### src/rtl/load_store_unit_pkg.sv
// rtl/load_store_unit_pkg.sv - shared load/store unit types: store widths, buffer entry, drain FSM states
package load_store_unit_pkg;

  localparam int unsigned LSU_ADDR_W = 32;
  localparam int unsigned LSU_DATA_W = 32;

  typedef enum logic [1:0] {
    BYTE = 2'b00,
    HALF = 2'b01,
    WORD = 2'b10
  } store_width_t;

  typedef struct packed {
    logic [LSU_DATA_W-1:0] data;
    logic [LSU_ADDR_W-1:0] address;
    store_width_t          width;
  } store_buffer_entry_t;

  typedef enum logic [1:0] {
    SB_IDLE,
    SB_REQUEST,
    SB_WAIT_DONE
  } store_buffer_fsm_t;

endpackage

### src/rtl/store_buffer_forward.sv
// rtl/store_buffer_forward.sv - age-ordered word-granular store-to-load forwarding lookup
module store_buffer_forward
  import load_store_unit_pkg::*;
#(
  parameter int unsigned DEPTH = 4,
  parameter int unsigned PTR_W = $clog2(DEPTH)
) (
  input  logic [DEPTH-1:0]                valid_i,
  input  store_buffer_entry_t [DEPTH-1:0] entries_i,
  input  logic [PTR_W-1:0]                wr_ptr_i,
  input  logic [LSU_ADDR_W-1:0]           address_i,
  output logic                            hit_o,
  output logic                            conflict_o,
  output logic [LSU_DATA_W-1:0]           data_o
);

  logic                match;
  logic [PTR_W-1:0]    idx;
  store_buffer_entry_t youngest;

  // Walk oldest (wr_ptr) to youngest (wr_ptr-1); the last match wins.
  always_comb begin
    match    = 1'b0;
    idx      = '0;
    youngest = '0;
    for (int unsigned k = 0; k < DEPTH; k++) begin
      idx = wr_ptr_i + PTR_W'(k);
      if (valid_i[idx] && (entries_i[idx].address[LSU_ADDR_W-1:2] == address_i[LSU_ADDR_W-1:2])) begin
        match    = 1'b1;
        youngest = entries_i[idx];
      end
    end
  end

  // Anything other than an exact aligned word match must stall the load.
  assign hit_o      = match && (youngest.width == WORD) && (youngest.address == address_i);
  assign conflict_o = match && !hit_o;
  assign data_o     = hit_o ? youngest.data : '0;

endmodule

### src/rtl/store_buffer.sv
// rtl/store_buffer.sv - posted-write FIFO between store unit and store controller with load forwarding
module store_buffer
  import load_store_unit_pkg::*;
#(
  parameter int unsigned DEPTH  = 4,
  parameter int unsigned ADDR_W = LSU_ADDR_W,
  parameter int unsigned DATA_W = LSU_DATA_W
) (
  input  logic                     clk_i,
  input  logic                     rst_n_i,
  input  logic                     push_request_i,
  input  logic [DATA_W+ADDR_W+1:0] push_packet_i,
  output logic                     full_o,
  output logic                     empty_o,
  output logic                     ctrl_request_o,
  output logic [DATA_W-1:0]        ctrl_data_o,
  output logic [ADDR_W-1:0]        ctrl_address_o,
  output logic [1:0]               ctrl_width_o,
  input  logic                     ctrl_done_i,
  input  logic                     ctrl_idle_i,
  input  logic [ADDR_W-1:0]        fwd_address_i,
  output logic                     fwd_hit_o,
  output logic [DATA_W-1:0]        fwd_data_o,
  output logic                     fwd_conflict_o,
  output logic                     drained_o
);

  localparam int unsigned PTR_W = $clog2(DEPTH);
  localparam int unsigned CNT_W = $clog2(DEPTH + 1);

  store_buffer_entry_t [DEPTH-1:0] entries_q;
  logic [DEPTH-1:0]  valid_q, valid_d;
  logic [PTR_W-1:0]  wr_ptr_q, wr_ptr_d;
  logic [PTR_W-1:0]  rd_ptr_q, rd_ptr_d;
  logic [CNT_W-1:0]  count_q, count_d;
  store_buffer_fsm_t state_q, state_d;
  logic              push_en;
  logic              pop_en;
  store_buffer_entry_t head;

  assign full_o    = (count_q == CNT_W'(DEPTH));
  assign empty_o   = (count_q == '0);
  assign drained_o = empty_o && (state_q == SB_IDLE);
  assign push_en   = push_request_i && !full_o;

  assign head           = entries_q[rd_ptr_q];
  assign ctrl_data_o    = head.data;
  assign ctrl_address_o = head.address;
  assign ctrl_width_o   = head.width;

  always_comb begin
    state_d        = state_q;
    ctrl_request_o = 1'b0;
    pop_en         = 1'b0;
    unique case (state_q)
      SB_IDLE: begin
        if (!empty_o && ctrl_idle_i) state_d = SB_REQUEST;
      end
      SB_REQUEST: begin
        ctrl_request_o = 1'b1;
        state_d        = SB_WAIT_DONE;
      end
      SB_WAIT_DONE: begin
        if (ctrl_done_i) begin
          pop_en  = 1'b1;
          state_d = SB_IDLE;
        end
      end
      default: state_d = SB_IDLE;
    endcase
  end

  // Push is gated by the registered full flag, so a same-cycle pop never makes room.
  always_comb begin
    valid_d  = valid_q;
    wr_ptr_d = wr_ptr_q;
    rd_ptr_d = rd_ptr_q;
    count_d  = count_q;
    if (push_en) begin
      valid_d[wr_ptr_q] = 1'b1;
      wr_ptr_d          = wr_ptr_q + 1'b1;
    end
    if (pop_en) begin
      valid_d[rd_ptr_q] = 1'b0;
      rd_ptr_d          = rd_ptr_q + 1'b1;
    end
    case ({push_en, pop_en})
      2'b10:   count_d = count_q + 1'b1;
      2'b01:   count_d = count_q - 1'b1;
      default: count_d = count_q;
    endcase
  end

  always_ff @(posedge clk_i or negedge rst_n_i) begin
    if (!rst_n_i) begin
      valid_q  <= '0;
      wr_ptr_q <= '0;
      rd_ptr_q <= '0;
      count_q  <= '0;
      state_q  <= SB_IDLE;
    end else begin
      valid_q  <= valid_d;
      wr_ptr_q <= wr_ptr_d;
      rd_ptr_q <= rd_ptr_d;
      count_q  <= count_d;
      state_q  <= state_d;
    end
  end

  always_ff @(posedge clk_i) begin
    if (push_en) entries_q[wr_ptr_q] <= store_buffer_entry_t'(push_packet_i);
  end

  store_buffer_forward #(
    .DEPTH(DEPTH),
    .PTR_W(PTR_W)
  ) u_forward (
    .valid_i   (valid_q),
    .entries_i (entries_q),
    .wr_ptr_i  (wr_ptr_q),
    .address_i (fwd_address_i),
    .hit_o     (fwd_hit_o),
    .conflict_o(fwd_conflict_o),
    .data_o    (fwd_data_o)
  );

endmodule

### config.mk
export PLATFORM = asap7
export DESIGN_NAME = store_buffer
export DESIGN_NICKNAME = d
export VERILOG_FILES = /design/src/rtl/load_store_unit_pkg.sv /design/src/rtl/store_buffer_forward.sv /design/src/rtl/store_buffer.sv
export SDC_FILE = /design/constraint.sdc
export NUM_CORES = 1
export LEC_CHECK = 0
export BUFFER_PORTS_ARGS = -buffer_cell BUFx4_ASAP7_75t_R
export CORE_MARGIN = 1
export CORE_UTILIZATION = 40
export CORNER = WC
export CTS_CLUSTER_DIAMETER = 8
export DETAILED_ROUTE_END_ITERATION = 7
export RECOVER_POWER = 100
export SLEW_MARGIN = 10
export SYNTH_ARGS = -nofsm -noshare
export SYNTH_HDL_FRONTEND = slang
export SYNTH_SLANG_ARGS = --single-unit
export TNS_END_PERCENT = 1
### constraint.sdc
# times in ps, capacitances in fF
create_clock -name clk_i -period 3030 [get_ports clk_i]
set_clock_uncertainty 10 [all_clocks]
set_input_delay 606 -clock clk_i [delete_from_list [all_inputs] [get_ports clk_i]]
set_output_delay 606 -clock clk_i [all_outputs]
set_load 10 [all_outputs]
==> metrics.txt, run 1 <==
outcome complete, but fails checks; failing checks max-slew violations; Vias 32040; Cell Rows 113; Logic pwr share 0.701; post-synth top area share 0.2033; Synth area leader DFFHQNx1; Final GP Congestion roughly 0.66; non-filler instance count after layout about 3700; HP Class reg -> reg; register area between 80 and 90 um2; clock power share 0.099; Final ANT Viol Nets 0; top post-synthesis cells by area DFFHQNx1 20%, AO21x1 14%, OA211x2 12%, NAND2x1 7.4%, AND2x2 6.6%; Post-CTS Setup Bufs 0; share of power burned in registers 0.200; core area approximately 940 um2; Area Growth Syn to Fin 5.532%; Most used DFF post-synth DFFHQNx1; internal power 0.0005583 W; most common cell in the netlist AO21x1; H-Tree Depth 1; hold buffers post-CTS 0; relative slew slack -0.7132; Clock Latency Late Sink 156 ps; vias in the first global route 26230; clock slew at reported path FFs 26 ps; Post-Route WL 11.53 mm; first-pass GRT wire length 16.34 mm; die area 1074 um2; Fmax 391.5 MHz; synth unique cells 48; routed len/inst 3.110 um; RSZ-0062 raised after global routing false; Sw Ratio 0.4705; Pins Over Slew Limit about 1100; CTS sink cnt 277; NetSw 0.0005003 W; critical path capture point type output pin; IO Count 207; Syn Area/Cell approximately 0.11 um2; CP startpoint wr_ptr_q[0]; number of synthesized register bits approximately 280; Avg Vias per Cell 8.640; CTS tree built; asr flop ratio synth 0.04693; Final #Nets 3505; Worst EP arrival 1939 ps; drt pass-1 iters 4; critical path peak fanout 71; Inst Count DP 3654; LEAKAGE 4670 nW; Final TNS setup 0 ps; pwr/cell area 2660 nW/um2; maximum VDD drop 1147 uV; largest net degree at the start of global routing 94; final hold vios 0; placed cell areas 388.0 um2; Mapped Cells approximately 3400; Crit Path Class reg -> out; largest buffer count on any clock path 3; gr ovfl total 0; multi-input logic area between 200 and 300 um2; Synth warnings 1; post-cts sizing count 0; initial drt markers 760; IO buf count 206; register area share after synthesis 0.2163; reg2reg start wr_ptr_q[0]; final instance area 399.7 um2; Setup crit start kind flop; slew at the pin closest to its max-slew limit between 500 and 600 ps; Ant. Diodes 0; total CTS buffers 29; Root Driver BUFx8; crit share post-route 0.8431; Hold Crit Start valid_q[1]; Residual DRC 0; hpwl dp 8.042 mm; most instantiated cells after synthesis 593 x AO21x1, 388 x OA211x2, 320 x NAND2x1; die extent in x between 30 and 40 um; maxcap violations 0; CP required 2414 ps; Die H 32.77 um; # setup viols final 0; Mapped Area 378.7 um2; post-layout min period 2555 ps; FILL cells 5001; effective utilization at floorplan 0.4040; share of post-route cells with drive strength above 1 0.3775; GRT Total Usage 0.1229
-- critical path, stage by stage (launching register included) --
cell and delay (ps):
DFFASRHQNx1 120, BUFx2 210, BUFx2 253, AND2x2 81
AO21x1 55, OAI22x1 31, OR5x1 68, OR4x1 65
OR5x1 111, OR2x6 89, OA221x2 71, OA31x2 41
XNOR2x1 22, OR3x1 27, BUFx2 111, INVx1 152
OA211x2 117, BUFx2 59
-- sequential cells by signal (all words and copies together) (netlist names) --
register   count
entries_q    264
valid_q        4
count_q        3
rd_ptr_q       2
state_q        2
wr_ptr_q       2
-- area by class of cell --
| cell class | count | share of cell area |
|---|---|---|
| multi-input combinational | 2581 | 0.6528 |
| tap | 283 | 0.02065 |
| timing repair buffer | 244 | 0.05351 |
| sequential | 277 | 0.2049 |
| clock inverter | 21 | 0.01434 |
| inverter | 256 | 0.02860 |
| tie | 13 | 0.001423 |
| clock buffer | 33 | 0.02378 |
-- final timing paths --
path | to | slack, ps | cells past startpoint
min in group asynchronous | count_q[1] | 444 | 1
hold / removal | valid_q[1] | 90 | 1
setup / recovery | fwd_data_o[25] | 475 | 17
hold reg to reg | valid_q[1] | 90 | 1
max in group asynchronous | rd_ptr_q[0] | 2526 | 1
setup reg to reg | entries_q[195] | 1404 | 8
-- metrics by stage --
stage	utilization	total power [W]	hold WS, ps	worst slack [ps]
after floorplan	-	0.0008465	82.49	1053
after global placement	0.4139	0.0009552	89.55	759.6
after detailed placement	0.4139	0.0009552	89.08	753.0
after CTS	0.4302	0.001061	90.00	750.9
after global routing	0.4264	0.001098	94.59	403.1
final	0.4264	0.001063	90.40	475.4
-- kinds of logic (layout without fill, tap and decap cells) --
| kind of cell | after synthesis | count (layout) | synth area share |
|---|---|---|---|
| buf+inv | 572 | 554 | 0.09474 |
| compound gates | 1312 | 1312 | 0.3659 |
| flops | 277 | 277 | 0.2163 |
| xor+xnor | 92 | 92 | 0.03904 |
| other cells | 1 | 13 | 0.0001155 |
| simple gates | 1177 | 1177 | 0.2840 |
-- power groups by stage --
| stage | clock, W | combinational (W) | sequential [W] |
|---|---|---|---|
| after floorplan | 0 | 0.000639 | 0.000208 |
| after global placement | 0 | 0.000740 | 0.000215 |
| after detailed placement | 0 | 0.000740 | 0.000215 |
| after CTS | 0.000106 | 0.000742 | 0.000212 |
| after global routing | 0.000110 | 0.000773 | 0.000216 |
| final | 0.000105 | 0.000745 | 0.000213 |
-- per-layer routing --
| layer | track usage | vias up | wire (um) |
|---|---|---|---|
| M7 | 0 | - | 0 |
| M6 | 0 | 0 | 8 |
| M5 | 0.02542 | 17 | 354 |
| M4 | 0.04340 | 264 | 1447 |
| M3 | 0.2249 | 2167 | 5083 |
| M2 | 0.3083 | 17720 | 4639 |
| M1 | - | 11870 | - |
-- cell usage in the layout (no fill, tap or decap), types with 52 or more instances in the layout --
| cell | instances |
|---|---|
| OA211x2 | 388 |
| INVx1 | 252 |
| OR3x1 | 77 |
| OA21x2 | 124 |
| OR2x2 | 62 |
| NAND2x1 | 320 |
| AO21x1 | 593 |
| AND2x2 | 285 |
| NOR2x1 | 280 |
| DFFHQNx1 | 264 |
| AND3x1 | 52 |
| XNOR2x2 | 86 |
| BUFx4 | 107 |
| BUFx2 | 126 |
Note: power is estimated with default switching activity, not from simulation.
==> run 2, diff against run 1 <==
==> constraint.sdc (replaced) <==
# times in ps, capacitances in fF
create_clock -name clk_i -period 2590 [get_ports clk_i]
set_clock_uncertainty 10 [all_clocks]
set_input_delay 518 -clock clk_i [delete_from_list [all_inputs] [get_ports clk_i]]
set_output_delay 518 -clock clk_i [all_outputs]
set_load 10 [all_outputs]
==> run 2 against run 1 <==
Compared with the run above:
- flip-flop and latch count stayed put
- worst setup slack worse by 200 ps
- largest cell class unchanged
- cell count is 0.11% higher
- die area stayed put
- cell area hardly changed
- the flow still finishes with violations (max-slew violations)
- critical path depth is 1 lower
- first-iteration DRC count is 13% higher
==> metrics.txt, run 2 (synthesis gave the netlist of run 1 again) <==
pwr/cell area 3112 nW/um2; commonest non-fill, non-tap cell in the layout AO21x1; M3 wire length 5.152 mm; Area Growth Syn to Fin 5.578%; drt pass-1 iters 6; max reg flops 264; hold buffers post-CTS 0; effective utilization at floorplan 0.4040; Final GP Congestion 0.6515; Crit Path Class reg -> out; critical path peak fanout a little over 80; M2 Usage GRT 0.3093; initial drt markers 861; hold path endpoint entries_q[1]; largest net degree at the start of global routing 94; max incr delay on CP ~260 ps; total CTS buffers 29; Final ANT Viol Nets 0; largest buffer count on any clock path 3; Worst EP arrival 1783 ps; post-layout min period 2311 ps; Vias 31900; Final TNS setup 0 ps; failing checks max-slew violations; die extent in x 32.77 um; vias in the first global route 26250; crit share post-route 0.8924; final hold vios 0; Cell Rows 113; commonest cells after routing, fill and taps aside 593 x AO21x1, 388 x OA211x2, 320 x NAND2x1; critical path capture point type output pin; H-Tree Depth 1; M4 wire len 1.430 mm; post-cts sizing count 0; Root Driver BUFx8; delay-heaviest family, CP buffers and inverters; gr ovfl total 0; IO Count 207; GR peak layer M2; IO buf count 206; clock slew at reported path FFs around 21 ps; Avg Vias per Cell 8.595; hpwl dp 8.042 mm; Inst Count DP 3658; CP bufs+invs 4; Post-Route WL approximately 12 mm; GRT Total Usage 0.1235; Clock Latency Late Sink 152 ps; slew at the pin closest to its max-slew limit 604.1 ps; die area 1074 um2; LEAKAGE about 4700 nW; # setup viols final 0; Fmax between 400 and 500 MHz; Reg2Reg Capture Point entries_q[31]; reg2reg start wr_ptr_q[0]; share of post-route cells with drive strength above 1 0.3777; CP required 2062 ps; reg2reg path depth 8; global routing usage on M4 0.04126; maxcap violations 0; CTS tree built; first-pass GRT wire length 16.34 mm; HP Class reg -> reg; Final #Nets between 3000 and 4000; largest register by flop count entries_q; grt M3 use 0.2297; Hold Crit Start entries_q[1]; Worst Hold Depth 2; M2 WL roughly 4.7 mm; outcome complete, but fails checks; biggest regs entries_q: 264 flops, valid_q: 4 flops, count_q: 3 flops; maximum VDD drop 942.8 uV; Pins Over Slew Limit 802; non-filler instance count after layout 3712; critical-path cell list BUFx2 > BUFx2 > AND2x2 > AO21x1 > XNOR2x2 > AO221x1 > AO211x2 > OR4x1 > NOR2x1 > BUFx3 > OR2x2 > OA211x2 > OR4x1 > OA31x2 > NOR3x2 > BUFx4; Die H 32.77 um; CTS sink cnt roughly 280; Post-CTS Setup Bufs 0; Ant. Diodes 0; core area 937.5 um2; hold_ws 90.87 ps; Residual DRC 0; Setup crit start kind flop; relative slew slack -0.8879; reg2reg setup slack about 760 ps; RSZ-0062 raised after global routing false; CP max stage cell BUFx2; routed len/inst 3.117 um
## run 2: report_power, final
group | switching, W | total (W) | leakage [nW] | internal [W]
Combinational | 0.000475 | 0.000870 | 3590 | 0.000391
Sequential | 0.0000556 | 0.000249 | 826 | 0.000192
Clock | 0.0000517 | 0.000126 | 275 | 0.0000741
## run 2: stage by stage
stage / total power [W] / area (um2) / setup slack (ps) / utilization
after floorplan: 0.0009896 / 379.3 / 789.1 / -
after global placement: 0.001117 / 388.3 / 547.5 / 0.4142
after detailed placement: 0.001117 / 388.3 / 545.8 / 0.4142
after CTS: 0.001243 / 403.3 / 465.3 / 0.4302
after global routing: 0.001286 / 399.9 / 211.2 / 0.4265
final: 0.001244 / 399.9 / 278.7 / 0.4265
## run 2: worst min-delay path: cells and delay by family, from the launching register on
kind / cells / cell delay [ps]
flops: 1 / 71
buf+inv: 1 / 17
compound gates: 1 / 32
## run 2: how the worst max path moves through the flow
stage	startpoint	end	slack, ps	cells after the start
after global placement	fwd_address_i[19]	fwd_data_o[5]	547	14
after floorplan	fwd_address_i[22]	fwd_data_o[13]	789	15
after CTS	wr_ptr_q[0]	fwd_data_o[5]	465	16
final	wr_ptr_q[0]	fwd_data_o[8]	279	16
after global routing	wr_ptr_q[0]	fwd_data_o[5]	211	16
after detailed placement	fwd_address_i[19]	fwd_data_o[5]	546	14
## run 2: final cells by class
| cell class | count | area [um2] |
|---|---|---|
| inverters | 256 | 11.37 |
| clock inverters | 19 | 4.447 |
| well taps | 283 | 8.252 |
| repair buffers | 248 | 21.80 |
| tie cells | 13 | 0.5686 |
| fillers | 4980 | 537.6 |
| multi-input cells | 2581 | 260.9 |
| clock buffers | 35 | 10.61 |
| flip-flops and latches | 277 | 81.91 |
## run 2: routing by layer
layer | share of wire | up-vias
M7 | 0.00095 | -
M6 | 0 | 2
M5 | 0.026 | 6
M4 | 0.12 | 253
M3 | 0.45 | 2117
M2 | 0.40 | 17650
M1 | - | 11880
==> run 3, diff against run 2 <==
==> constraint.sdc (replaced) <==
# times in ps, capacitances in fF
create_clock -name clk_i -period 2270 [get_ports clk_i]
set_clock_uncertainty 10 [all_clocks]
set_input_delay 454 -clock clk_i [delete_from_list [all_inputs] [get_ports clk_i]]
set_output_delay 454 -clock clk_i [all_outputs]
set_load 10 [all_outputs]
==> run 3 against run 2 <==
Compared with the run above:
- the run still ends with max-slew violations unresolved
- cell count stayed put
- first-iteration DRC count increased by 16%
- flip-flop and latch count unchanged
- sequential power rose by 14%
- global-route usage is 0.092 points lower
- critical endpoint is now fwd_data_o[30]
- via count is essentially flat
- clock power increased by 12%
- die area is the same
==> metrics.txt, run 3 (synthesis gave the netlist of run 1 again) <==
share of power burned in registers 0.200; effective utilization at floorplan 0.4040; core area 937.5 um2; gr ovfl total 0; Logic pwr share 0.700; largest net degree at the start of global routing between 100 and 150; maximum VDD drop 1500 uV; CTS tree built; placed cell areas 387.9 um2; Setup crit start kind flop; H-Tree Depth 1; outcome complete, but fails checks; drt pass-1 iters 6; Cell Rows 113; Final #Nets roughly 3500; critical path peak fanout between 70 and 80; RSZ-0062 raised after global routing false; Clock Latency Late Sink 153 ps; Area Growth Syn to Fin 5.324%; # setup viols final 0; CTS sink cnt 277; IO buf count 206; share of post-route cells with drive strength above 1 0.3777; Post-CTS Setup Bufs 0; Fmax 485.3 MHz; Pins Over Slew Limit 781; commonest cells after routing, fill and taps aside 593 x AO21x1, 388 x OA211x2, 320 x NAND2x1; initial drt markers roughly 1000; post-layout min period approximately 2100 ps; final hold vios 0; HP Class reg -> reg; Ant. Diodes 0; Worst EP arrival between 1500 and 2000 ps; Tot Pwr about 0.0014 W; LEAKAGE approximately 4700 nW; Avg Vias per Cell about 8.6; crit share post-route 0.9078; maxcap violations 0; Vias around 32000; Sw Ratio 0.4668; routed len/inst 3.092 um; Root Driver BUFx8; hold buffers post-CTS 0; Setup WS post-layout roughly 210 ps; hpwl dp 7.964 mm; pwr/cell area between 3000 and 4000 nW/um2; IO Count 207; Final TNS setup 0 ps; largest register by flop count entries_q; NetSw 0.0006608 W; CP required 1806 ps; Crit Path Class reg -> out; die extent in x between 30 and 40 um; GRT Total Usage 0.1225; Die H ~33 um; failing checks max-slew violations; clock power share 0.100; vias in the first global route 26290; Residual DRC 0; relative slew slack -1.071; max reg flops roughly 260; die area 1074 um2; FILL cells 5063; post-layout util 0.4255; biggest regs entries_q: 264 flops, valid_q: 4 flops, count_q: 3 flops; Post-Route WL between 10 and 15 mm; Final GP Congestion 0.6564; post-cts sizing count 0; commonest non-fill, non-tap cell in the layout AO21x1; Final ANT Viol Nets 0; first-pass GRT wire length approximately 16 mm; clock slew at reported path FFs 21 ps; final instance area 398.9 um2; slew at the pin closest to its max-slew limit 662.8 ps; total CTS buffers 31; Setup WS pre-CTS 398.9 ps; critical path capture point type output pin; internal power approximately 0.00075 W; largest buffer count on any clock path 3
==> run 3: changes by cell type in the layout (fill, tap and decap cells not counted), moves of 2 or more <==
| cell | delta |
|---|---|
| BUFx3 | -3 |
| BUFx24 | -2 |
| BUFx10 | +3 |
| BUFx16f | +2 |
| BUFx5 | +2 |
| CKINVDCx5p33 | -3 |
| BUFx4 | -2 |
| CKINVDCx10 | -3 |
==> run 3: worst max-delay path: stages, from the launching register on <==
cell and delay [ps]:
DFFASRHQNx1 110, BUFx2 152, BUFx5 155, NOR2x1 55
OA211x2 67, AO21x1 43, OR4x1 59, OR5x1 73
OR3x1 65, OR5x1 147, OR3x1 66, AO31x2 33
XNOR2x1 31, OR3x1 52, INVx1 124, OA211x2 75
BUFx2 63
==> run 3: final timing paths <==
path                        startpoint             end  slack [ps]  depth (start not counted)
max reg2reg                wr_ptr_q[0]  entries_q[145]        1052                          7
max in group asynchronous      rst_n_i      valid_q[0]        1913                          1
min                         valid_q[1]      valid_q[1]          92                          1
max                        wr_ptr_q[1]  fwd_data_o[30]         209                         16
min reg2reg                 valid_q[1]      valid_q[1]          92                          1
min in group asynchronous      rst_n_i      state_q[0]         296                          1
==> run 3: power groups by stage <==
| stage | logic, W | registers, W | clock network [W] |
|---|---|---|---|
| 5_1_grt | 0.00103 | 0.000287 | 0.000148 |
| 3_3_place_gp | 0.000987 | 0.000286 | 0 |
| 2_1_floorplan | 0.000851 | 0.000277 | 0 |
| 6_report | 0.000992 | 0.000283 | 0.000141 |
| 3_5_place_dp | 0.000988 | 0.000286 | 0 |
| 4_1_cts | 0.000990 | 0.000283 | 0.000143 |
==> run 3: routing by layer <==
layer	global-route usage	up-vias	share of wire	wire, um
M3	0.2276	2017	0.45	5109
M6	0	0	0	0
M7	0	-	0	0
M1	-	11870	-	-
M2	0.3079	17790	0.40	4644
M5	0.02434	4	0.029	332
M4	0.03963	247	0.12	1391
==> run 3: final cells by class <==
class / count / area [um2] / share of cell area
multi-input cells: 2581 / 260.9 / 0.6540
flip-flops and latches: 277 / 81.91 / 0.2053
repair buffers: 244 / 21.93 / 0.05497
inverters: 256 / 11.37 / 0.02851
clock buffers: 42 / 10.96 / 0.02749
well taps: 283 / 8.252 / 0.02069
clock inverters: 16 / 3.003 / 0.007530
tie cells: 13 / 0.5686 / 0.001425
==> run 3: through the flow <==
step	cells	hold WS (ps)
2_1_floorplan	3443	82.49
3_3_place_gp	3653	88.86
3_5_place_dp	3653	89.80
4_1_cts	3711	89.95
5_1_grt	3712	95.82
6_report	3712	91.50
